--- src/rtl/gba_mem_pkg.sv ---
// Shared GBA memory-map types: region enum, region bounds, bus widths and WAITCNT wait tables.
// The access-size codes remain the legacy MEM_SIZE_* defines.
`ifndef MEM_SIZE_BYTE
`define MEM_SIZE_BYTE 2'b00
`endif
`ifndef MEM_SIZE_HALF
`define MEM_SIZE_HALF 2'b01
`endif
`ifndef MEM_SIZE_WORD
`define MEM_SIZE_WORD 2'b10
`endif

package gba_mem_pkg;

   typedef enum logic [3:0] {
      REG_BIOS     = 4'h0,
      REG_UNMAPPED = 4'h1,
      REG_EWRAM    = 4'h2,
      REG_IWRAM    = 4'h3,
      REG_IO       = 4'h4,
      REG_PAL      = 4'h5,
      REG_VRAM     = 4'h6,
      REG_OAM      = 4'h7,
      REG_WS0      = 4'h8,
      REG_WS1      = 4'hA,
      REG_WS2      = 4'hC,
      REG_SRAM     = 4'hE
   } mem_region_t;

   typedef enum logic [1:0] {
      BUS_8  = 2'd0,
      BUS_16 = 2'd1,
      BUS_32 = 2'd2
   } bus_width_t;

   // Region bounds expressed as addr[27:24]
   localparam logic [3:0] BIOS_START    = 4'h0;
   localparam logic [3:0] EWRAM_START   = 4'h2;
   localparam logic [3:0] IWRAM_START   = 4'h3;
   localparam logic [3:0] IO_START      = 4'h4;
   localparam logic [3:0] PAL_START     = 4'h5;
   localparam logic [3:0] VRAM_START    = 4'h6;
   localparam logic [3:0] OAM_START     = 4'h7;
   localparam logic [3:0] ROM_WS0_START = 4'h8;
   localparam logic [3:0] ROM_WS0_END   = 4'h9;
   localparam logic [3:0] ROM_WS1_START = 4'hA;
   localparam logic [3:0] ROM_WS1_END   = 4'hB;
   localparam logic [3:0] ROM_WS2_START = 4'hC;
   localparam logic [3:0] ROM_WS2_END   = 4'hD;
   localparam logic [3:0] SRAM_START    = 4'hE;
   localparam logic [3:0] SRAM_END      = 4'hF;

   localparam logic [3:0] WAIT_N_CODE0 = 4'd4;
   localparam logic [3:0] WAIT_N_CODE1 = 4'd3;
   localparam logic [3:0] WAIT_N_CODE2 = 4'd2;
   localparam logic [3:0] WAIT_N_CODE3 = 4'd8;
   localparam logic [3:0] WS0_S_SLOW   = 4'd2;
   localparam logic [3:0] WS1_S_SLOW   = 4'd4;
   localparam logic [3:0] WS2_S_SLOW   = 4'd8;
   localparam logic [3:0] WS_S_FAST    = 4'd1;
   localparam logic [3:0] EWRAM_WAIT   = 4'd2;

   function automatic logic [3:0] n_wait_lut(input logic [1:0] code);
      logic [3:0] n;
      case (code)
         2'd0:    n = WAIT_N_CODE0;
         2'd1:    n = WAIT_N_CODE1;
         2'd2:    n = WAIT_N_CODE2;
         default: n = WAIT_N_CODE3;
      endcase
      return n;
   endfunction

   function automatic logic [2:0] size_bytes(input logic [1:0] size);
      logic [2:0] b;
      case (size)
         `MEM_SIZE_BYTE: b = 3'd1;
         `MEM_SIZE_HALF: b = 3'd2;
         default:        b = 3'd4;
      endcase
      return b;
   endfunction

endpackage

--- src/rtl/ws_region_decode.sv ---
// Combinational GBA region decode: region, bus width, N/S wait counts and illegal-access flag.
module ws_region_decode
   import gba_mem_pkg::*;
(
   input  logic [31:0] addr,
   input  logic        write,
   input  logic [15:0] waitcnt,
   output mem_region_t region,
   output bus_width_t  bus_width,
   output logic [3:0]  n_wait,
   output logic [3:0]  s_wait,
   output logic        illegal
);

   logic unused_bits_s;
   assign unused_bits_s = ^{addr[23:0], waitcnt[15:11]};

   // Map the address nibble to a region; anything above 0x0FFF_FFFF is unmapped
   always_comb begin
      region = REG_UNMAPPED;
      if (addr[31:28] != 4'h0) begin
         region = REG_UNMAPPED;
      end else begin
         case (addr[27:24])
            BIOS_START:                 region = REG_BIOS;
            EWRAM_START:                region = REG_EWRAM;
            IWRAM_START:                region = REG_IWRAM;
            IO_START:                   region = REG_IO;
            PAL_START:                  region = REG_PAL;
            VRAM_START:                 region = REG_VRAM;
            OAM_START:                  region = REG_OAM;
            ROM_WS0_START, ROM_WS0_END: region = REG_WS0;
            ROM_WS1_START, ROM_WS1_END: region = REG_WS1;
            ROM_WS2_START, ROM_WS2_END: region = REG_WS2;
            SRAM_START, SRAM_END:       region = REG_SRAM;
            default:                    region = REG_UNMAPPED;
         endcase
      end
   end

   // Per-region timing and write protection
   always_comb begin
      bus_width = BUS_32;
      n_wait    = 4'd0;
      s_wait    = 4'd0;
      illegal   = 1'b0;
      case (region)
         REG_BIOS: illegal = write;
         REG_IWRAM, REG_IO, REG_OAM: bus_width = BUS_32;
         REG_PAL, REG_VRAM: bus_width = BUS_16;
         REG_EWRAM: begin
            bus_width = BUS_16;
            n_wait    = EWRAM_WAIT;
            s_wait    = EWRAM_WAIT;
         end
         REG_WS0: begin
            bus_width = BUS_16;
            n_wait    = n_wait_lut(waitcnt[3:2]);
            s_wait    = waitcnt[4] ? WS_S_FAST : WS0_S_SLOW;
            illegal   = write;
         end
         REG_WS1: begin
            bus_width = BUS_16;
            n_wait    = n_wait_lut(waitcnt[6:5]);
            s_wait    = waitcnt[7] ? WS_S_FAST : WS1_S_SLOW;
            illegal   = write;
         end
         REG_WS2: begin
            bus_width = BUS_16;
            n_wait    = n_wait_lut(waitcnt[9:8]);
            s_wait    = waitcnt[10] ? WS_S_FAST : WS2_S_SLOW;
            illegal   = write;
         end
         REG_SRAM: begin
            bus_width = BUS_8;
            n_wait    = n_wait_lut(waitcnt[1:0]);
            s_wait    = n_wait_lut(waitcnt[1:0]);
         end
         default: illegal = 1'b1;
      endcase
   end

endmodule

--- src/rtl/wait_state_ctrl.sv ---
// Turns accepted ARM7 bus accesses into PAUSE wait cycles and one-cycle ABORT flags.
// Define WSC_SEQ_DETECT_EN for sequential (S) timing; otherwise every access is timed as N.
module wait_state_ctrl
   import gba_mem_pkg::*;
#(
   parameter int MAX_WAIT = 17
) (
   input  logic        clk,
   input  logic        rst,
   input  logic        req,
   input  logic [31:0] addr,
   input  logic [1:0]  size,
   input  logic        write,
   input  logic [15:0] waitcnt,
   output logic        pause,
   output logic        abort,
   output logic        seq
);

   localparam int CNT_W = $clog2(MAX_WAIT + 1);

   typedef enum logic {ST_IDLE = 1'b0, ST_STALL = 1'b1} state_t;

   state_t           state_r;
   logic [CNT_W-1:0] cnt_r;
   logic             pause_r;
   logic             abort_r;
   logic             seq_r;

   mem_region_t      region_s;
   bus_width_t       bus_width_s;
   logic [3:0]       n_wait_s;
   logic [3:0]       s_wait_s;
   logic             illegal_s;
   logic             is_seq_s;
   logic [3:0]       first_wait_s;
   logic [CNT_W-1:0] wait_s;

   ws_region_decode u_decode (
      .addr      (addr),
      .write     (write),
      .waitcnt   (waitcnt),
      .region    (region_s),
      .bus_width (bus_width_s),
      .n_wait    (n_wait_s),
      .s_wait    (s_wait_s),
      .illegal   (illegal_s)
   );

`ifdef WSC_SEQ_DETECT_EN
   logic        prev_valid_r;
   logic [31:0] prev_next_r;
   mem_region_t prev_region_r;
   logic        rom_region_s;

   // Sequential = continues the last legal access in the same region; ROM 128 KiB pages force N
   always_comb begin
      rom_region_s = (region_s == REG_WS0) || (region_s == REG_WS1) || (region_s == REG_WS2);
      if (rom_region_s && (addr[16:0] == 17'd0)) begin
         is_seq_s = 1'b0;
      end else begin
         is_seq_s = prev_valid_r && (addr == prev_next_r) && (region_s == prev_region_r);
      end
   end

   // Remember the last legal access; a free bus cycle breaks the burst
   always_ff @(posedge clk or posedge rst) begin
      if (rst) begin
         prev_valid_r  <= 1'b0;
         prev_next_r   <= 32'h0000_0000;
         prev_region_r <= REG_BIOS;
      end else if (!pause_r) begin
         if (req) begin
            if (!illegal_s) begin
               prev_valid_r  <= 1'b1;
               prev_next_r   <= addr + {29'd0, size_bytes(size)};
               prev_region_r <= region_s;
            end
         end else begin
            prev_valid_r <= 1'b0;
         end
      end
   end
`else
   logic unused_region_s;
   assign unused_region_s = ^{region_s};
   assign is_seq_s        = 1'b0;
`endif

   // Wait count: first beat plus the second-beat penalty for words on a 16-bit bus
   always_comb begin
      first_wait_s = is_seq_s ? s_wait_s : n_wait_s;
      wait_s       = {CNT_W{1'b0}};
      if (illegal_s) begin
         wait_s = {CNT_W{1'b0}};
      end else if ((bus_width_s == BUS_16) && (size == `MEM_SIZE_WORD)) begin
         wait_s = CNT_W'(first_wait_s) + CNT_W'(s_wait_s) + CNT_W'(1'b1);
      end else begin
         wait_s = CNT_W'(first_wait_s);
      end
   end

   // IDLE/STALL controller with registered pause, abort and seq
   always_ff @(posedge clk or posedge rst) begin
      if (rst) begin
         state_r <= ST_IDLE;
         cnt_r   <= {CNT_W{1'b0}};
         pause_r <= 1'b0;
         abort_r <= 1'b0;
         seq_r   <= 1'b0;
      end else begin
         case (state_r)
            ST_IDLE: begin
               if (req) begin
                  abort_r <= illegal_s;
                  seq_r   <= is_seq_s & ~illegal_s;
                  if (wait_s != {CNT_W{1'b0}}) begin
                     cnt_r   <= wait_s;
                     pause_r <= 1'b1;
                     state_r <= ST_STALL;
                  end
               end else begin
                  abort_r <= 1'b0;
               end
            end
            ST_STALL: begin
               abort_r <= 1'b0;
               cnt_r   <= cnt_r - CNT_W'(1'b1);
               if (cnt_r == CNT_W'(1'b1)) begin
                  pause_r <= 1'b0;
                  state_r <= ST_IDLE;
               end
            end
            default: begin
               state_r <= ST_IDLE;
               pause_r <= 1'b0;
               abort_r <= 1'b0;
            end
         endcase
      end
   end

   assign pause = pause_r;
   assign abort = abort_r;
   assign seq   = seq_r;

endmodule

--- config.mk ---
export PLATFORM = ihp-sg13g2
export DESIGN_NAME = wait_state_ctrl
export DESIGN_NICKNAME = d
export VERILOG_FILES = /design/src/rtl/gba_mem_pkg.sv /design/src/rtl/ws_region_decode.sv /design/src/rtl/wait_state_ctrl.sv
export SDC_FILE = /design/constraint.sdc
export NUM_CORES = 1
export LEC_CHECK = 0
export BUFFER_PORTS_ARGS = -buffer_cell sg13g2_buf_2
export CORE_ASPECT_RATIO = 0.75
export CORE_MARGIN = 20
export CORE_UTILIZATION = 25
export CTS_CLUSTER_DIAMETER = 40
export DETAILED_ROUTE_END_ITERATION = 8
export SLEW_MARGIN = 20
export SYNTH_ARGS = -nofsm -noshare
export SYNTH_HDL_FRONTEND = slang
export SYNTH_SLANG_ARGS = --single-unit
--- constraint.sdc ---
create_clock -name clk -period 2.2 [get_ports clk]
set_input_delay 0.44 -clock clk [delete_from_list [all_inputs] [get_ports clk]]
set_output_delay 0.44 -clock clk [all_outputs]
set_load 0.005 [all_outputs]
--- ihp-sg13g2_excerpts/config.mk ---
# From ihp-sg13g2/config.mk (excerpt)
# The design's config.mk overrides what is set with ?=.
export DONT_USE_CELLS += \
sg13g2_lgcp_1 \
sg13g2_sighold \
sg13g2_slgcp_1 \
sg13g2_dfrbp_2
export CORE_MARGIN ?= 17.5
export PLACE_DENSITY ?= 0.65
export MIN_ROUTING_LAYER    ?= Metal2
export MAX_ROUTING_LAYER    ?= Metal5
--- ihp-sg13g2_excerpts/tech.lef ---
# From ihp-sg13g2/lef/sg13g2_tech.lef (excerpt)
LAYER Metal2
  TYPE ROUTING ;
  DIRECTION VERTICAL ;
  PITCH 0.48 ;
  WIDTH 0.20 ;
END Metal2
LAYER Metal3
  TYPE ROUTING ;
  DIRECTION HORIZONTAL ;
  PITCH 0.42 ;
  WIDTH 0.20 ;
END Metal3
LAYER Metal4
  TYPE ROUTING ;
  DIRECTION VERTICAL ;
  PITCH 0.48 ;
  WIDTH 0.20 ;
END Metal4
LAYER Metal5
  TYPE ROUTING ;
  DIRECTION HORIZONTAL ;
  PITCH 0.42 ;
  WIDTH 0.20 ;
END Metal5
# From ihp-sg13g2/lef/sg13g2_stdcell.lef (excerpt)
SITE CoreSite
  CLASS CORE ;
  SIZE 0.48 BY 3.78 ;
END CoreSite
--- ihp-sg13g2_excerpts/setRC.tcl ---
# From ihp-sg13g2/setRC.tcl (excerpt)
# kohm/um and pF/um, for estimates until the routed wires are extracted.
set_layer_rc -layer Metal2 -resistance 2.53519E-03 -capacitance 1.69121E-04
set_layer_rc -layer Metal3 -resistance 1.54329E-03 -capacitance 1.82832E-04
set_layer_rc -layer Metal4 -resistance 6.31424E-04 -capacitance 1.66454E-04
set_layer_rc -layer Metal5 -resistance 6.84051E-04 -capacitance 8.57431E-05
set_wire_rc -signal -resistance 2.07259E-03 -capacitance 1.73072E-04
set_wire_rc -clock -resistance 2.48603E-03 -capacitance 1.44812E-04
--- ihp-sg13g2_excerpts/cells.lib ---
/* Parts of the Liberty data used for synthesis and timing (excerpt, values as in the source).
   Cells: for some kinds of gate, the type with the most instances after synthesis (run 1). Some
   cells of the worst setup path after layout (run 1) are included. Delay tables are given for some
   arcs of that path, cut to the rows and columns near its slews and loads. Where several tables fit
   an arc's edges, the slowest sets its delay; tables that set no delay on this path are left out.
   Other cells, attributes and tables are omitted. */
/* ihp-sg13g2/lib/sg13g2_stdcell_typ_1p20V_25C.lib */
library (sg13g2_stdcell_typ_1p20V_25C) {
  delay_model : table_lookup;
  capacitive_load_unit (1,pf);
  leakage_power_unit : "1pW";
  time_unit : "1ns";
  voltage_unit : "1V";
  input_threshold_pct_fall : 50;
  input_threshold_pct_rise : 50;
  nom_temperature : 25;
  nom_voltage : 1.2;
  output_threshold_pct_fall : 50;
  output_threshold_pct_rise : 50;
  slew_lower_threshold_pct_fall : 20;
  slew_lower_threshold_pct_rise : 20;
  slew_upper_threshold_pct_fall : 80;
  slew_upper_threshold_pct_rise : 80;
  operating_conditions (sg13g2_stdcell_typ_1p20V_25C) {
    process : 1;
    temperature : 25;
    voltage : 1.2;
  }
  lu_table_template (TIMING_DELAY_7x7ds1) {
    variable_1 : input_net_transition;
    variable_2 : total_output_net_capacitance;
  }
  cell (sg13g2_a21oi_1) {
    area : 9.072;
    cell_leakage_power : 114.477;
    pin (Y) {
      direction : "output";
      function : "!((A1*A2)+B1)";
    }
    pin (A1) {
      direction : "input";
      capacitance : 0.00301392;
    }
    pin (A2) {
      direction : "input";
      capacitance : 0.00304949;
    }
    pin (B1) {
      direction : "input";
      capacitance : 0.00287829;
    }
  }
  cell (sg13g2_a221oi_1) {
    area : 14.5152;
    pin (Y) {
      direction : "output";
      function : "!((A1*A2)+(B1*B2)+C1)";
      timing () {
        related_pin : "B2";
        timing_sense : negative_unate;
        timing_type : combinational;
        when : "(A1 * !A2 * B1 * !C1)";
        cell_rise (TIMING_DELAY_7x7ds1) {
          index_1 ("0.0966, 0.174");
          index_2 ("0.001, 0.0234");
          values ( \
            "0.136267, 0.33759", \
            "0.157489, 0.364341" \
          );
        }
      }
    }
    pin (A1) {
      direction : "input";
      capacitance : 0.00296655;
    }
    pin (A2) {
      direction : "input";
      capacitance : 0.00300247;
    }
    pin (B1) {
      direction : "input";
      capacitance : 0.00292453;
    }
    pin (B2) {
      direction : "input";
      capacitance : 0.00302059;
    }
    pin (C1) {
      direction : "input";
      capacitance : 0.0028559;
    }
  }
  cell (sg13g2_and3_1) {
    area : 12.7008;
    pin (X) {
      direction : "output";
      function : "(A*B*C)";
      timing () {
        related_pin : "B";
        timing_sense : positive_unate;
        timing_type : combinational;
        cell_rise (TIMING_DELAY_7x7ds1) {
          index_1 ("0.0186, 0.0966");
          index_2 ("0.001, 0.0234");
          values ( \
            "0.0991048, 0.174572", \
            "0.129781, 0.205969" \
          );
        }
      }
    }
    pin (A) {
      direction : "input";
      capacitance : 0.00253572;
    }
    pin (B) {
      direction : "input";
      capacitance : 0.00251441;
    }
    pin (C) {
      direction : "input";
      capacitance : 0.00252248;
    }
  }
  cell (sg13g2_buf_1) {
    area : 7.2576;
    pin (X) {
      direction : "output";
      function : "A";
      timing () {
        related_pin : "A";
        timing_sense : positive_unate;
        timing_type : combinational;
        cell_rise (TIMING_DELAY_7x7ds1) {
          index_1 ("0.0186, 0.0966");
          index_2 ("0.001, 0.0234, 0.039");
          values ( \
            "0.0497009, 0.115315, 0.158891", \
            "0.0829743, 0.149228, 0.192875" \
          );
        }
      }
    }
    pin (A) {
      direction : "input";
      capacitance : 0.00226339;
    }
  }
  cell (sg13g2_dfrbpq_1) {
    area : 48.9888;
    cell_leakage_power : 510.516;
    pin (Q) {
      direction : "output";
      function : "IQ";
    }
    pin (CLK) {
      direction : "input";
      capacitance : 0.00276968;
    }
    pin (D) {
      direction : "input";
      capacitance : 0.00141962;
    }
    pin (RESET_B) {
      direction : "input";
      capacitance : 0.00508666;
    }
    ff (IQ,IQN) {
      clear : "RESET_B'";
      clocked_on : "CLK";
      next_state : "D";
    }
  }
  cell (sg13g2_nand2_1) {
    area : 7.2576;
    cell_leakage_power : 81.2456;
    pin (Y) {
      direction : "output";
      function : "!(A*B)";
    }
    pin (A) {
      direction : "input";
      capacitance : 0.00288593;
    }
    pin (B) {
      direction : "input";
      capacitance : 0.00297812;
    }
  }
  cell (sg13g2_nand2b_1) {
    area : 9.072;
    pin (Y) {
      direction : "output";
      function : "!(!A_N*B)";
      timing () {
        related_pin : "A_N";
        timing_sense : positive_unate;
        timing_type : combinational;
        cell_rise (TIMING_DELAY_7x7ds1) {
          index_1 ("0.0186, 0.0966, 0.174");
          index_2 ("0.001, 0.0234, 0.039");
          values ( \
            "0.0520899, 0.117563, 0.161084", \
            "0.0854411, 0.151485, 0.195193", \
            "0.106475, 0.173123, 0.216762" \
          );
        }
      }
    }
    pin (A_N) {
      direction : "input";
      capacitance : 0.00224218;
    }
    pin (B) {
      direction : "input";
      capacitance : 0.00302537;
    }
  }
  cell (sg13g2_nor2_1) {
    area : 7.2576;
    cell_leakage_power : 82.9235;
    pin (Y) {
      direction : "output";
      function : "!(A+B)";
    }
    pin (A) {
      direction : "input";
      capacitance : 0.00304068;
    }
    pin (B) {
      direction : "input";
      capacitance : 0.00291906;
    }
  }
  cell (sg13g2_o21ai_1) {
    area : 9.072;
    cell_leakage_power : 126.64;
    pin (Y) {
      direction : "output";
      function : "!((A1+A2)*B1)";
    }
    pin (A1) {
      direction : "input";
      capacitance : 0.00337155;
    }
    pin (A2) {
      direction : "input";
      capacitance : 0.0033406;
    }
    pin (B1) {
      direction : "input";
      capacitance : 0.00320963;
    }
  }
}
# Word-level counts from Yosys, hierarchy flattened
# Memories as Yosys holds them, arrays and structs flattened.
# Cells that the tools add are included.
[classes]
add_sub_neg = 3
n_eq_ne = 24
n_mux = 27
bitwise_logic = 1
reduce_logical = 13
[ops]
columns = ["cell", "n"]
rows = [
  ["$pmux W4 S3", 4],
  ["$pmux W4 S5", 2],
  ["$mux W5", 4],
  ["$eq A4 B3 Y1 const B", 4],
  ["$eq A4 B4 Y1 const B", 4],
  ["$eq A2 B1 Y1 const B", 5],
  ["$eq A2 B2 Y1 const B", 5],
  ["$pmux W5 S2", 1],
  ["$eq A4 B2 Y1 const B", 2],
  ["$logic_not A2 Y1", 4],
  ["$mux W4", 2],
  ["$pmux W1 S2", 4],
  ["$mux W1", 7],
  ["$reduce_or A7 Y1", 1],
  ["$reduce_or A6 Y1", 1],
  ["$add A4 B4 Y5", 1],
  ["$add A5 B1 Y5 const B", 1],
  ["$eq A5 B1 Y1 const B", 1],
  ["$reduce_bool A5 Y1", 1],
  ["$sub A5 B1 Y5 const B", 1],
  ["$logic_not A4 Y1", 1],
  ["$ne A2 B2 Y1 const B", 2],
  ["$pmux W2 S2", 1],
  ["$reduce_bool A4 Y1", 1],
  ["other kinds (8)", 8],
]
[word_totals]
ff_bits = 8
romBits = 64
in_bits = 54
mem_count = 1
[mem_list]
columns = ["memory", "depth", "word_bits", "rd", "rd_clocked_by_memory_dff", "wr", "line_no", "rtl"]
rows = [
  ["(name not given)", 16, 4, 1, 0, 0, "ws_region_decode.sv:24", "case (addr[27:24])"],
]

# Longest topological paths before layout
# Gate-level depths: netlist (run 1).
[depth]
depth_word = 13
depth_mapped = 9

# Cells and area by module
# A second synthesis (run 1) with hierarchy kept.
[hier_totals]
hier_cells = 173
hier_area_um2 = 2041.1
[by_module_without_submodules]
columns = ["mod", "n_inst", "cells_per_inst", "area_each_um2"]
rows = [
  ["wait_state_ctrl", 1, 102, 1271.9],
  ["ws_region_decode", 1, 71, 769.3],
]

# Worst setup path after synthesis (run 1)
# No wires, ideal clock.
[synth_path]
path_type = "input port to flip-flop"
from = "input addr[26]"
to = "register cnt_r[4]"
setup_ns = 0.140
t_arrival_ns = 1.581
required_time_ns = 2.060
path_slack_ns = 0.480
cell_stages = 8
n_path_buf = 0
cell_sequence = "mux2_1 a22oi_1 nand4_1 xor2_1 a221oi_1 and3_1 nand3_1 a221oi_1"
[synth_between]
elab_chain_len = 12
[synth_rtl]
columns = ["element", "line_no", "rtl"]
rows = [
  ["start: declaration", "wait_state_ctrl.sv:11", "input logic [31:0] addr,"],
  ["$mem_v2 Z16 W4 *", "-", ""],
  ["$mux W4 *", "ws_region_decode.sv:21", "if (addr[31:28] != 4'h0) begin"],
  ["branches (longest 6 deep; another with $add A4 B4 Y5)", "-", ""],
  ["$mux W5 *", "wait_state_ctrl.sv:94", "if (illegal_s) begin"],
  ["$reduce_bool A5 Y1 / $mux W5 (equally long branches)", "wait_state_ctrl.sv:117", "if (wait_s != {CNT_W{1'b0}}) begin"],
  ["$ne A2 B2 Y1 (no line) / $mux W5 (equally long branches)", "-", ""],
  ["$reduce_and A2 Y1 (no line) / $pmux W5 S2 (equally long branches)", "-", ""],
  ["end signal: assignment", "wait_state_ctrl.sv:107", "cnt_r <= {CNT_W{1'b0}};"],
  ["end signal: assignment", "wait_state_ctrl.sv:118", "cnt_r <= wait_s;"],
  ["end signal: assignment", "wait_state_ctrl.sv:128", "cnt_r <= cnt_r - CNT_W'(1'b1);"],
  ["end: declaration", "wait_state_ctrl.sv:25", "logic [CNT_W-1:0] cnt_r;"],
]
# Every way passes the cells marked *. The select of a mux whose other input is x is not followed.
# A chain may end at the register's enable or synchronous reset.

# Worst setup path after layout (run 1)
# Same ends and word-level chain as after synthesis.

# Use of the excerpt's cells after synthesis (run 1)
[synth_cells_by_type]
columns = ["cell", "n", "area_um2"]
rows = [
  ["nand2_1", 20, 145.2],
  ["nor2_1", 14, 101.6],
  ["a21oi_1", 13, 117.9],
  ["o21ai_1", 13, 117.9],
  ["dfrbpq_1", 8, 391.9],
  ["a221oi_1", 7, 101.6],
  ["nand2b_1", 6, 54.4],
  ["and3_1", 3, 38.1],
  ["buf_1", 2, 14.5],
  ["types not in the excerpt (25)", 78, 892.5],
  ["total", 164, 1975.7],
]

# Slew, load and delay along the final worst setup path (run 1)
# Extracted parasitics: loads include the wires, and delays are computed at the effective capacitance, not at the whole load.
[layout_launch]
path_type = "input port to flip-flop"
input_arrival_ns = 0.4400
[layout_arcs]
columns = ["cell", "arc", "edge_in_out", "wire_delay_in_ns", "in_slew_ns", "load_pF", "arc_delay_ns", "t_out_ns"]
rows = [
  ["buf_2", "A -> X", "rise -> rise", 0.0000, 0.0001, 0.0260, 0.0852, 0.5252],
  ["buf_1", "A -> X", "rise -> rise", 0.0001, 0.0618, 0.0195, 0.1225, 0.6478],
  ["nand2_1", "B -> Y", "rise -> fall", 0.0001, 0.0871, 0.0122, 0.1088, 0.7568],
  ["a22oi_1", "A2 -> Y", "fall -> rise", 0.0001, 0.0882, 0.0125, 0.1571, 0.9140],
  ["a21oi_1", "A2 -> Y", "rise -> fall", 0.0001, 0.1410, 0.0246, 0.1989, 1.1130],
  ["a221oi_1", "B2 -> Y", "fall -> rise", 0.0006, 0.1618, 0.0058, 0.1987, 1.3123],
  ["nand2b_1", "A_N -> Y", "rise -> rise", 0.0001, 0.1478, 0.0083, 0.1210, 1.4334],
  ["and3_1", "B -> X", "rise -> rise", 0.0001, 0.0566, 0.0127, 0.1536, 1.5870],
  ["nand3_1", "C -> Y", "rise -> fall", 0.0001, 0.0697, 0.0169, 0.1723, 1.7594],
  ["a221oi_1", "B2 -> Y", "fall -> rise", 0.0003, 0.1696, 0.0019, 0.1648, 1.9245],
]
[layout_capture]
t_arrival_ns = 1.9245
required_time_ns = 2.2218
path_slack_ns = 0.2973

==> results of run 1 <==
[per-layer routing]
| layer | vias up | part of all wire | track usage |
|---|---|---|---|
| Metal1 | 670 | - | - |
| Metal3 | 4 | 0.49 | 0.0690 |
| Metal2 | 559 | 0.51 | 0.0852 |
| Metal5 | - | 0 | 0 |
| Metal4 | 0 | 0.0020 | 0 |
[cells in the final DEF, fill, tap and decap left out, types with 2 or more instances in the layout]
cell type / synthesis / layout
nor4_1: 2 / 2
xnor2_1: 4 / 4
a221oi_1: 7 / 7
xor2_1: 4 / 4
nor2_1: 14 / 14
buf_2: 1 / 27
and2_1: 6 / 6
nand3b_1: 6 / 6
or4_1: 2 / 2
nand2b_1: 6 / 6
a21o_1: 5 / 5
dfrbpq_1: 8 / 8
nand2_1: 20 / 20
nor2b_1: 5 / 5
and3_1: 3 / 3
buf_1: 2 / 10
buf_4: 0 / 3
nor3_1: 12 / 12
inv_1: 5 / 5
mux2_1: 2 / 2
a21oi_1: 13 / 13
and4_1: 2 / 2
o21ai_1: 13 / 13
nand3_1: 5 / 5
a22oi_1: 6 / 6
[stage by stage]
stage / power [uW] / setup WS, ns
finish: 662 / 0.297
floorplan: 506 / 0.480
CTS: 665 / 0.313
global placement: 578 / 0.138
global route: 710 / 0.105
detailed placement: 582 / 0.152
[power groups by stage]
stage / Clock (uW) / Sequential, uW / Combinational [uW]
finish: 81.2 / 328 / 253
global route: 88.8 / 334 / 287
CTS: 83.2 / 329 / 253
detailed placement: 0 / 333 / 249
global placement: 0 / 329 / 249
floorplan: 0 / 320 / 186
[cell type report]
| type | instances | area [um^2] |
|---|---|---|
| Multi-Input combinational cell | 145 | 1480 |
| Inverter | 5 | 27.2 |
| Sequential cell | 8 | 392 |
| Tie cell | 1 | 7.26 |
| Fill cell | 519 | 5080 |
| Clock buffer | 3 | 43.5 |
| Timing Repair Buffer | 37 | 318 |
[how the worst max path moves through the flow]
stage	to	slack, ns	cells past startpoint
global route	cnt_r[4]	0.11	10
global placement	cnt_r[4]	0.14	9
finish	cnt_r[4]	0.30	10
CTS	cnt_r[4]	0.31	9
floorplan	cnt_r[4]	0.48	8
detailed placement	cnt_r[4]	0.15	9
[worst register-to-register path, stage delays in order, from the launching register on]
cell and delay [ns]:
dfrbpq_1 0.21, nor3_1 0.20, nand2b_1 0.11, xnor2_1 0.12
and2_1 0.10, nor3_1 0.11, a221oi_1 0.08
[flip-flops by register name, indices dropped and copies added (netlist names)]
name / count
cnt_r: 5
abort: 1
pause: 1
state_r: 1
[cell families (layout without fill, tap and decap cells)]
| family | Yosys count | in the layout |
|---|---|---|
| flops | 8 | 8 |
| mux | 3 | 3 |
| compound gates | 45 | 45 |
| buf+inv | 10 | 45 |
| simple gates | 89 | 89 |
| xor+xnor | 8 | 8 |
| other cells | 1 | 1 |
==> flow_summary.json, run 1 <==
{
  "rsz0062_at_grt": "no",
  "drt_iter0_markers": 67,
  "path_max_fanout": 6,
  "fmax_ghz": 0.526,
  "grt_pass1_wl_mm": 7.53,
  "p_int_uw": 463,
  "cp.arrival_ns": 1.92,
  "grt_usage": 0.0382,
  "synth_top_area_share": 0.198,
  "die_h_um": 117,
  "grt_max_degree": 9,
  "startpoint_type": "input pin",
  "synth_comb_area_leader": "simple AND/OR/NAND/NOR gates",
  "synthTopCellsByArea": "dfrbpq_1 (20%), nand2_1 (7.3%), a21oi_1 (6.0%), o21ai_1 (6.0%), nor3_1 (5.5%)",
  "yosys-top-cells-count": "nand2_1 (20), nor2_1 (14), a21oi_1 (13), o21ai_1 (13), nor3_1 (12)",
  "tap_cells": 0,
  "fin_tns_setup_ns": 0,
  "setup_viol": 0,
  "period_minus_slack_ns": 1.90,
  "clockPowerShare": 0.123,
  "max_slew_margin": 0.908,
  "grt_pass1_vias": 1328,
  "firstDrtPassIters": 4,
  "numCtsBuffers": 3,
  "period_share": 0.865,
  "clkSinkCount": 8,
  "crit_path_end_kind": "flip-flop",
  "io_buffer_count": 26,
  "path_class": "input pin to flip-flop",
  "place_inst": 196,
  "ys.flop_type": "dfrbpq_1",
  "hold_viol_final": 0,
  "num_io_pins": 57,
  "ys_types": 34,
  "mappedNetlistNets": 218,
  "route.metal4.wl_um": 9,
  "r2r-end": "cnt_r[4]",
  "r2r_cells": 6,
  "min_from": "pause",
  "synth_seq_cells": 8,
  "postCtsHoldBufs": 0,
  "ys_seq_area_frac": 0.198,
  "reg2reg_from": "cnt_r[2]",
  "worstHoldEndpoint": "pause",
  "overflow": 0,
  "synth.avg_cell_area_um2": 12.0,
  "drv_fanout": 0,
  "cellLeakagePower_uw": 0.322,
  "worst_path_largest_cell_delay_ns": 0.20,
  "fp.dieW_um": 143,
  "final-max-slew-violation-count": 0,
  "synth_compound_area_frac": 0.243,
  "fin_util": 0.309,
  "worstSetupStartpoint": "addr[26]",
  "cts_tree": "done",
  "comb_power_share": 0.381,
  "ir_worst_vdd_uv": 3000,
  "start_util": 0.269,
  "power_switching_uw": 199,
  "synthCells": 164,
  "rows": 19,
  "final_nets": 255,
  "worst_pin_slew_ns": 0.230,
  "syn_area_um2": 1980,
  "via_per_inst": 6.20,
  "syn2layout_area_growth_pct": 14.7,
  "drt_wl_total_mm": 4.45,
  "yosys_warnings": 1,
  "cp_num_buf_inv": 2,
  "postPlaceCellArea_um2": 2220,
  "hold_ws_ns": 0.289,
  "synthSimpleGateAreaFrac": 0.418,
  "antenna_found_initial": 0,
  "layout-drive-gt1-share": 0.181,
  "synthXorXnorAreaFrac": 0.0588,
  "seq_power_share": 0.496,
  "clkSlewWorstSetupHoldPaths_ns": 0.03,
  "dr_total_vias": 1233,
  "path_delay_family": "compound AO/OA/AOI/OAI gates",
  "fin_skew_ns": 0.000861,
  "root_buffer": "buf_4",
  "fin_area_um2": 2270,
  "cts_setup_buffers": 0,
  "avgRoutedWirePerCell_um": 22.4,
  "switching_share": 0.300,
  "htreeDepth": 1,
  "clk_latency_ns": 0.16,
  "status": "finished clean",
  "synthMuxAreaShare": 0.0285,
  "dr_wl_metal3_mm": 2.18,
  "wl_metal2_mm": 2.26,
  "ant_nets": 0,
  "cp_slowest_cell": "a21oi_1",
  "core_area_um2": 7340,
  "place_hpwl_mm": 3.84,
  "cp_common_cell": "a221oi_1",
  "route.detailed.drc": 0,
  "dieArea_um2": 16700,
  "worstHoldPathType": "flip-flop to flip-flop",
  "ff2ff_setup_slack_ns": 1.14,
  "place_congestion": 0.517,
  "path_cells": "buf_2, buf_1, nand2_1, a22oi_1, a21oi_1, a221oi_1, nand2b_1, and3_1, nand3_1, a221oi_1",
  "yosysMostFrequentCell": "nand2_1",
  "required_ns": 2.22,
  "clk_path_buf_depth": 2,
  "worstHoldPathCells": 2,
  "final_cells": 199,
  "maxCapViolations": 0,
  "cts_resized": 0,
  "synth_top_cell_by_area": "dfrbpq_1",
  "diodes": 0,
  "cellPowerDensity_nw_per_um2": 292
}
Note: power is estimated with default switching activity, not from simulation.
==> run 2: changes to the inputs <==
--- a/config.mk
+++ b/config.mk
@@ -5,6 +5,7 @@
 export SDC_FILE = /design/constraint.sdc
 export NUM_CORES = 1
 export LEC_CHECK = 0
+export ABC_AREA = 1
 export BUFFER_PORTS_ARGS = -buffer_cell sg13g2_buf_2
 export CORE_ASPECT_RATIO = 0.75
 export CORE_MARGIN = 20
==> flow_summary.json, run 2 <==
{
  "cellLeakagePower_uw": 0.341,
  "worstHoldEndpoint": "pause",
  "final_nets": 303,
  "synth_seq_cells": 8,
  "path_cells": "buf_2, nor2_2, nand2_2, nor3_2, buf_1, nand2_2, buf_2, nor2b_2, inv_1, nand2_1, nor2_2, nand2_2, nand2_2, nor2b_2, nor2_2, nand2_1, nand2_2, nand3_1, nand2_2, nand2_2, nand2_1, nand2_1",
  "synthSimpleGateAreaFrac": 0.604,
  "seq_power_share": 0.557,
  "synth.avg_cell_area_um2": 10.2,
  "place_inst": 237,
  "via_per_inst": 5.16,
  "crit_path_end_kind": "flip-flop",
  "place_congestion": 0.521,
  "pre_cts_ws_ns": 0.0246,
  "yosys_warnings": 1,
  "grt_usage": 0.0362,
  "reg2reg_from": "cnt_r[0]",
  "startpoint_type": "input pin",
  "synthXorXnorAreaFrac": 0.0491,
  "ys_types": 25,
  "r2r-end": "cnt_r[4]",
  "period_share": 0.915,
  "setup_viol": 0,
  "yosys-top-cells-count": "nand2_1 (49), inv_1 (23), nand3_1 (23)",
  "ys_seq_area_frac": 0.189,
  "path_delay_family": "simple AND/OR/NAND/NOR gates",
  "path_max_fanout": 6,
  "hold_ws_ns": 0.300,
  "cp_num_buf_inv": 4,
  "overflow": 0,
  "yosysMostFrequentCell": "nand2_1",
  "cts_tree": "done",
  "avgRoutedWirePerCell_um": 18.0,
  "numCtsBuffers": 3,
  "required_ns": 2.25,
  "htreeDepth": 1,
  "num_io_pins": 57,
  "largest_register": "cnt_r",
  "maxCapViolations": 0,
  "max_slew_margin": 0.913,
  "diodes": 0,
  "drt_iter0_markers": 57,
  "largest_reg_flops": 5,
  "fp.dieW_um": 145,
  "comb_power_share": 0.258,
  "start_util": 0.261,
  "worstHoldPathType": "flip-flop to flip-flop",
  "final_cells": 247,
  "synth_comb_area_leader": "simple AND/OR/NAND/NOR gates",
  "synth_compound_area_frac": 0.0859,
  "synthCells": 202,
  "worstHoldPathCells": 2,
  "place_hpwl_mm": 3.79,
  "path_class": "input pin to flip-flop",
  "synth_top_cell_by_area": "dfrbpq_1",
  "hold_viol_final": 0,
  "cp_common_cell": "nand2_2",
  "grt_pass1_vias": 1325,
  "layout_common_cells": "nand2_1 (49), buf_2 (28), inv_1 (23), nand3_1 (23), nor2_1 (20)",
  "grt_pass1_wl_mm": 7.30,
  "status": "finished clean",
  "period_minus_slack_ns": 2.01,
  "min_from": "pause",
  "clkSlewWorstSetupHoldPaths_ns": 0.04,
  "ys.flop_type": "dfrbpq_1",
  "tap_cells": 0,
  "firstDrtPassIters": 4,
  "clk_latency_ns": 0.16,
  "cellPowerDensity_nw_per_um2": 180,
  "syn2layout_area_growth_pct": 19.4,
  "worst_pin_slew_ns": 0.219,
  "path_depth": 22,
  "cp_slowest_cell": "nor3_2",
  "p_int_uw": 338,
  "fmax_ghz": 0.497,
  "post-route-worst-setup-slack_ns": 0.187,
  "clkSinkCount": 8,
  "power_switching_uw": 105,
  "ant_nets": 0,
  "dr_total_vias": 1275,
  "dieArea_um2": 17200,
  "ir_worst_vdd_uv": 2020,
  "fin_tns_setup_ns": 0,
  "drv_fanout": 0,
  "fin_util": 0.312,
  "r2r_cells": 6,
  "synthMuxAreaShare": 0,
  "worst_path_largest_cell_delay_ns": 0.18,
  "postCtsHoldBufs": 0,
  "grt_max_degree": 9,
  "ff2ff_setup_slack_ns": 1.28,
  "final-max-slew-violation-count": 0,
  "mappedNetlistNets": 256,
  "root_buffer": "buf_4",
  "route.detailed.drc": 0,
  "cp.arrival_ns": 2.07,
  "clk_path_buf_depth": 2,
  "synth_top_area_share": 0.189,
  "fin_skew_ns": 0.00326,
  "die_h_um": 119,
  "rows": 20,
  "layout-drive-gt1-share": 0.235,
  "drt_wl_total_mm": 4.44,
  "core_area_um2": 7910,
  "synthTopCellsByArea": "dfrbpq_1 (19%), nand2_1 (17%), nand3_1 (10%), nor2_1 (7.4%), nor2b_1 (6.6%)",
  "syn_area_um2": 2070,
  "antenna_found_initial": 0,
  "switching_share": 0.236,
  "final_common_cell": "nand2_1",
  "io_buffer_count": 26,
  "clockPowerShare": 0.185
}
run 2: cell types whose count changed in the layout (fill, tap and decap cells not counted), moves of 6 or more:
cell	change
a221oi_1	-7
nand2_1	+29
nand2_2	+12
buf_1	+6
nor2_1	+6
nand3b_1	-6
inv_1	+18
nand3_1	+18
nor3_1	-9
o21ai_1	-7
nor2_2	+6
nor2b_1	+10
run 2: timing repair:
action	CTS	global route
endpoints found under the setup margin	0	5
resized for setup	0	2
setup buffers	0	7
hold endpoints to repair	0	0
run 2: final cells by class:
type	instances	area (um^2)
Clock buffer	3	43.5
Fill cell	589	5440
Multi-Input combinational cell	168	1530
Sequential cell	8	392
Timing Repair Buffer	44	370
Tie cell	1	7.26
Inverter	23	125
run 2: worst max path at each step:
stage                     endpoint      from  slack [ns]
after floorplan           cnt_r[0]  addr[28]        0.34
after global placement    cnt_r[1]  addr[28]        0.05
after detailed placement  cnt_r[0]  addr[28]        0.02
after CTS                 cnt_r[0]  addr[28]        0.17
after global routing      cnt_r[1]  addr[30]       -0.01
final                     cnt_r[0]  addr[30]        0.19
run 2: worst register-to-register path, delay by kind of cell (launching register included):
family / cells / stage delay (ns)
flops: 1 / 0.21
simple gates: 4 / 0.36
compound gates: 1 / 0.12
xor+xnor: 1 / 0.12
run 2: metrics by stage:
stage                     area, um^2  total power, uW
final                           2470              443
after global routing            2470              467
after CTS                       2410              444
after detailed placement        2370              361
after global placement          2370              362
after floorplan                 2070              324
run 2: kinds of logic after synthesis:
family | count (synthesis)
and+or+nand+nor | 143
xor gates and xnor gates | 7
DFF | 8
buffers and inverters | 25
other | 1
AOI/OAI and AO/OA | 18
run 2: routing by layer:
layer	vias up	routed length [um]	GRT usage
Metal4	0	73	0
Metal5	-	0	0
Metal3	10	2250	0.0669
Metal2	534	2120	0.0789
Metal1	731	-	-
run 2: power groups by stage:
stage | registers (uW) | clock network [uW] | logic [uW]
3_5_place_dp | 250 | 0 | 112
3_3_place_gp | 249 | 0 | 112
6_report | 247 | 82.0 | 114
2_1_floorplan | 245 | 0 | 78.9
4_1_cts | 247 | 83.3 | 113
5_1_grt | 250 | 87.5 | 130
==> run 3: changes to the inputs <==
--- a/config.mk
+++ b/config.mk
@@ -12,6 +12,7 @@
 export CORE_UTILIZATION = 25
 export CTS_CLUSTER_DIAMETER = 40
 export DETAILED_ROUTE_END_ITERATION = 8
+export RECOVER_POWER = 100
 export SLEW_MARGIN = 20
 export SYNTH_ARGS = -nofsm -noshare
 export SYNTH_HDL_FRONTEND = slang
==> flow_summary.json, run 3 (same netlist as run 2, synthesis figures left out) <==
{
  "grt_max_degree": 9,
  "grt_pass1_wl_mm": 7.30,
  "setup_viol": 0,
  "core_area_um2": 7910,
  "status": "finished clean",
  "cts_tree": "done",
  "fp.dieW_um": 145,
  "place_inst": 237,
  "worst_pin_slew_ns": 0.219,
  "rows": 20,
  "period_share": 0.915,
  "grt_usage": 0.0362,
  "drv_fanout": 0,
  "final_nets": 303,
  "route.detailed.drc": 0,
  "place_hpwl_mm": 3.79,
  "hold_ws_ns": 0.298,
  "die_h_um": 119,
  "postPlaceCellArea_um2": 2370,
  "tap_cells": 0,
  "total_power_uw": 442,
  "clkSlewWorstSetupHoldPaths_ns": 0.04,
  "via_per_inst": 5.15,
  "ir_worst_vdd_uv": 2020,
  "firstDrtPassIters": 4,
  "largest_reg_flops": 5,
  "fmax_ghz": 0.497,
  "fin_area_um2": 2470,
  "crit_path_end_kind": "flip-flop",
  "layout-drive-gt1-share": 0.227,
  "nFillCells": 590,
  "worstHoldPathCells": 2,
  "cellPowerDensity_nw_per_um2": 179,
  "r2r_cells": 6,
  "clk_path_buf_depth": 2,
  "period_minus_slack_ns": 2.01,
  "ant_nets": 0,
  "dieArea_um2": 17200,
  "diodes": 0,
  "use_metal2": 0.0789,
  "syn2layout_area_growth_pct": 19.2,
  "cellLeakagePower_uw": 0.341,
  "largest_register": "cnt_r",
  "clk_latency_ns": 0.16,
  "root_buffer": "buf_4",
  "required_ns": 2.25,
  "start_util": 0.261,
  "fin_skew_ns": 0.00323,
  "drt_iter0_markers": 57,
  "startpoint_type": "input pin",
  "clkSinkCount": 8,
  "final_common_cell": "nand2_1",
  "max_slew_margin": 0.913,
  "grt_pass1_vias": 1325,
  "path_max_fanout": 6,
  "postCtsHoldBufs": 0,
  "final_cells": 247,
  "layout_common_cells": "nand2_1 (49), buf_2 (26), inv_1 (23), nand3_1 (23), nor2_1 (20)",
  "top_usage_layer": "Metal2",
  "path_class": "input pin to flip-flop",
  "hold_viol_final": 0,
  "final-max-slew-violation-count": 0,
  "use_metal3": 0.0669,
  "place_congestion": 0.521,
  "avgRoutedWirePerCell_um": 17.9,
  "grtUsagemetal4": 0,
  "maxCapViolations": 0,
  "overflow": 0,
  "numCtsBuffers": 3,
  "cp.arrival_ns": 2.07,
  "htreeDepth": 1,
  "io_buffer_count": 26,
  "drt_wl_total_mm": 4.43,
  "antenna_found_initial": 0,
  "dr_total_vias": 1273,
  "num_io_pins": 57,
  "worstHoldPathType": "flip-flop to flip-flop"
}
[run 3: where the power goes]
group          switching (uW)  internal, uW  total, uW
clock                    31.8          49.8       81.9
combinational            59.1          54.5        114
sequential               13.7           233        247
[run 3: worst max-delay path, stage by stage]
cell	delay, ns
buf_2	0.06
nor2_2	0.07
nand2_2	0.10
nor3_2	0.18
buf_1	0.12
nand2_2	0.06
buf_2	0.11
nor2b_2	0.06
inv_1	0.03
nand2_1	0.04
nor2_2	0.06
nand2_2	0.04
nand2_2	0.06
nor2b_2	0.09
nor2_2	0.04
nand2_1	0.06
nand2_2	0.04
nand3_1	0.14
nand2_2	0.12
nand2_2	0.07
nand2_1	0.04
nand2_1	0.04
[run 3: layer usage]
metal,share of wire,wire (um)
Metal5,0,0
Metal4,0.0056,25
Metal3,0.51,2240
Metal2,0.49,2160
[run 3: area by class of cell]
cell class	instances	area [um^2]	share of cell area
clock buffers	3	43.5	0.0177
inverters	23	125	0.0508
multi-input cells	168	1530	0.621
flip-flops and latches	8	392	0.159
tie cells	1	7.26	0.00294
repair buffers	44	367	0.149
[run 3: stage by stage]
step / setup TNS [ns] / util / worst slack, ns
5_1_grt: -0.0200 / 0.312 / -0.0106
3_5_place_dp: 0 / 0.300 / 0.0246
4_1_cts: 0 / 0.305 / 0.175
3_3_place_gp: 0 / 0.300 / 0.0504
6_report: 0 / 0.312 / 0.187
2_1_floorplan: 0 / - / 0.343
[run 3: path summary, 6_finish.rpt]
kind                           from  endpoint  slack [ns]
hold reg to reg               pause     pause        0.30
hold / removal                pause     pause        0.30
min in group asynchronous       rst  cnt_r[0]        0.66
max in group asynchronous       rst     abort        1.52
setup reg to reg           cnt_r[0]  cnt_r[4]        1.28
setup / recovery           addr[30]  cnt_r[0]        0.19
[run 3: what timing repair did]
action / in CTS / in global routing
endpoints found under the setup margin: 0 / 5
gates resized for setup: 0 / 2
setup buffers: 0 / 7
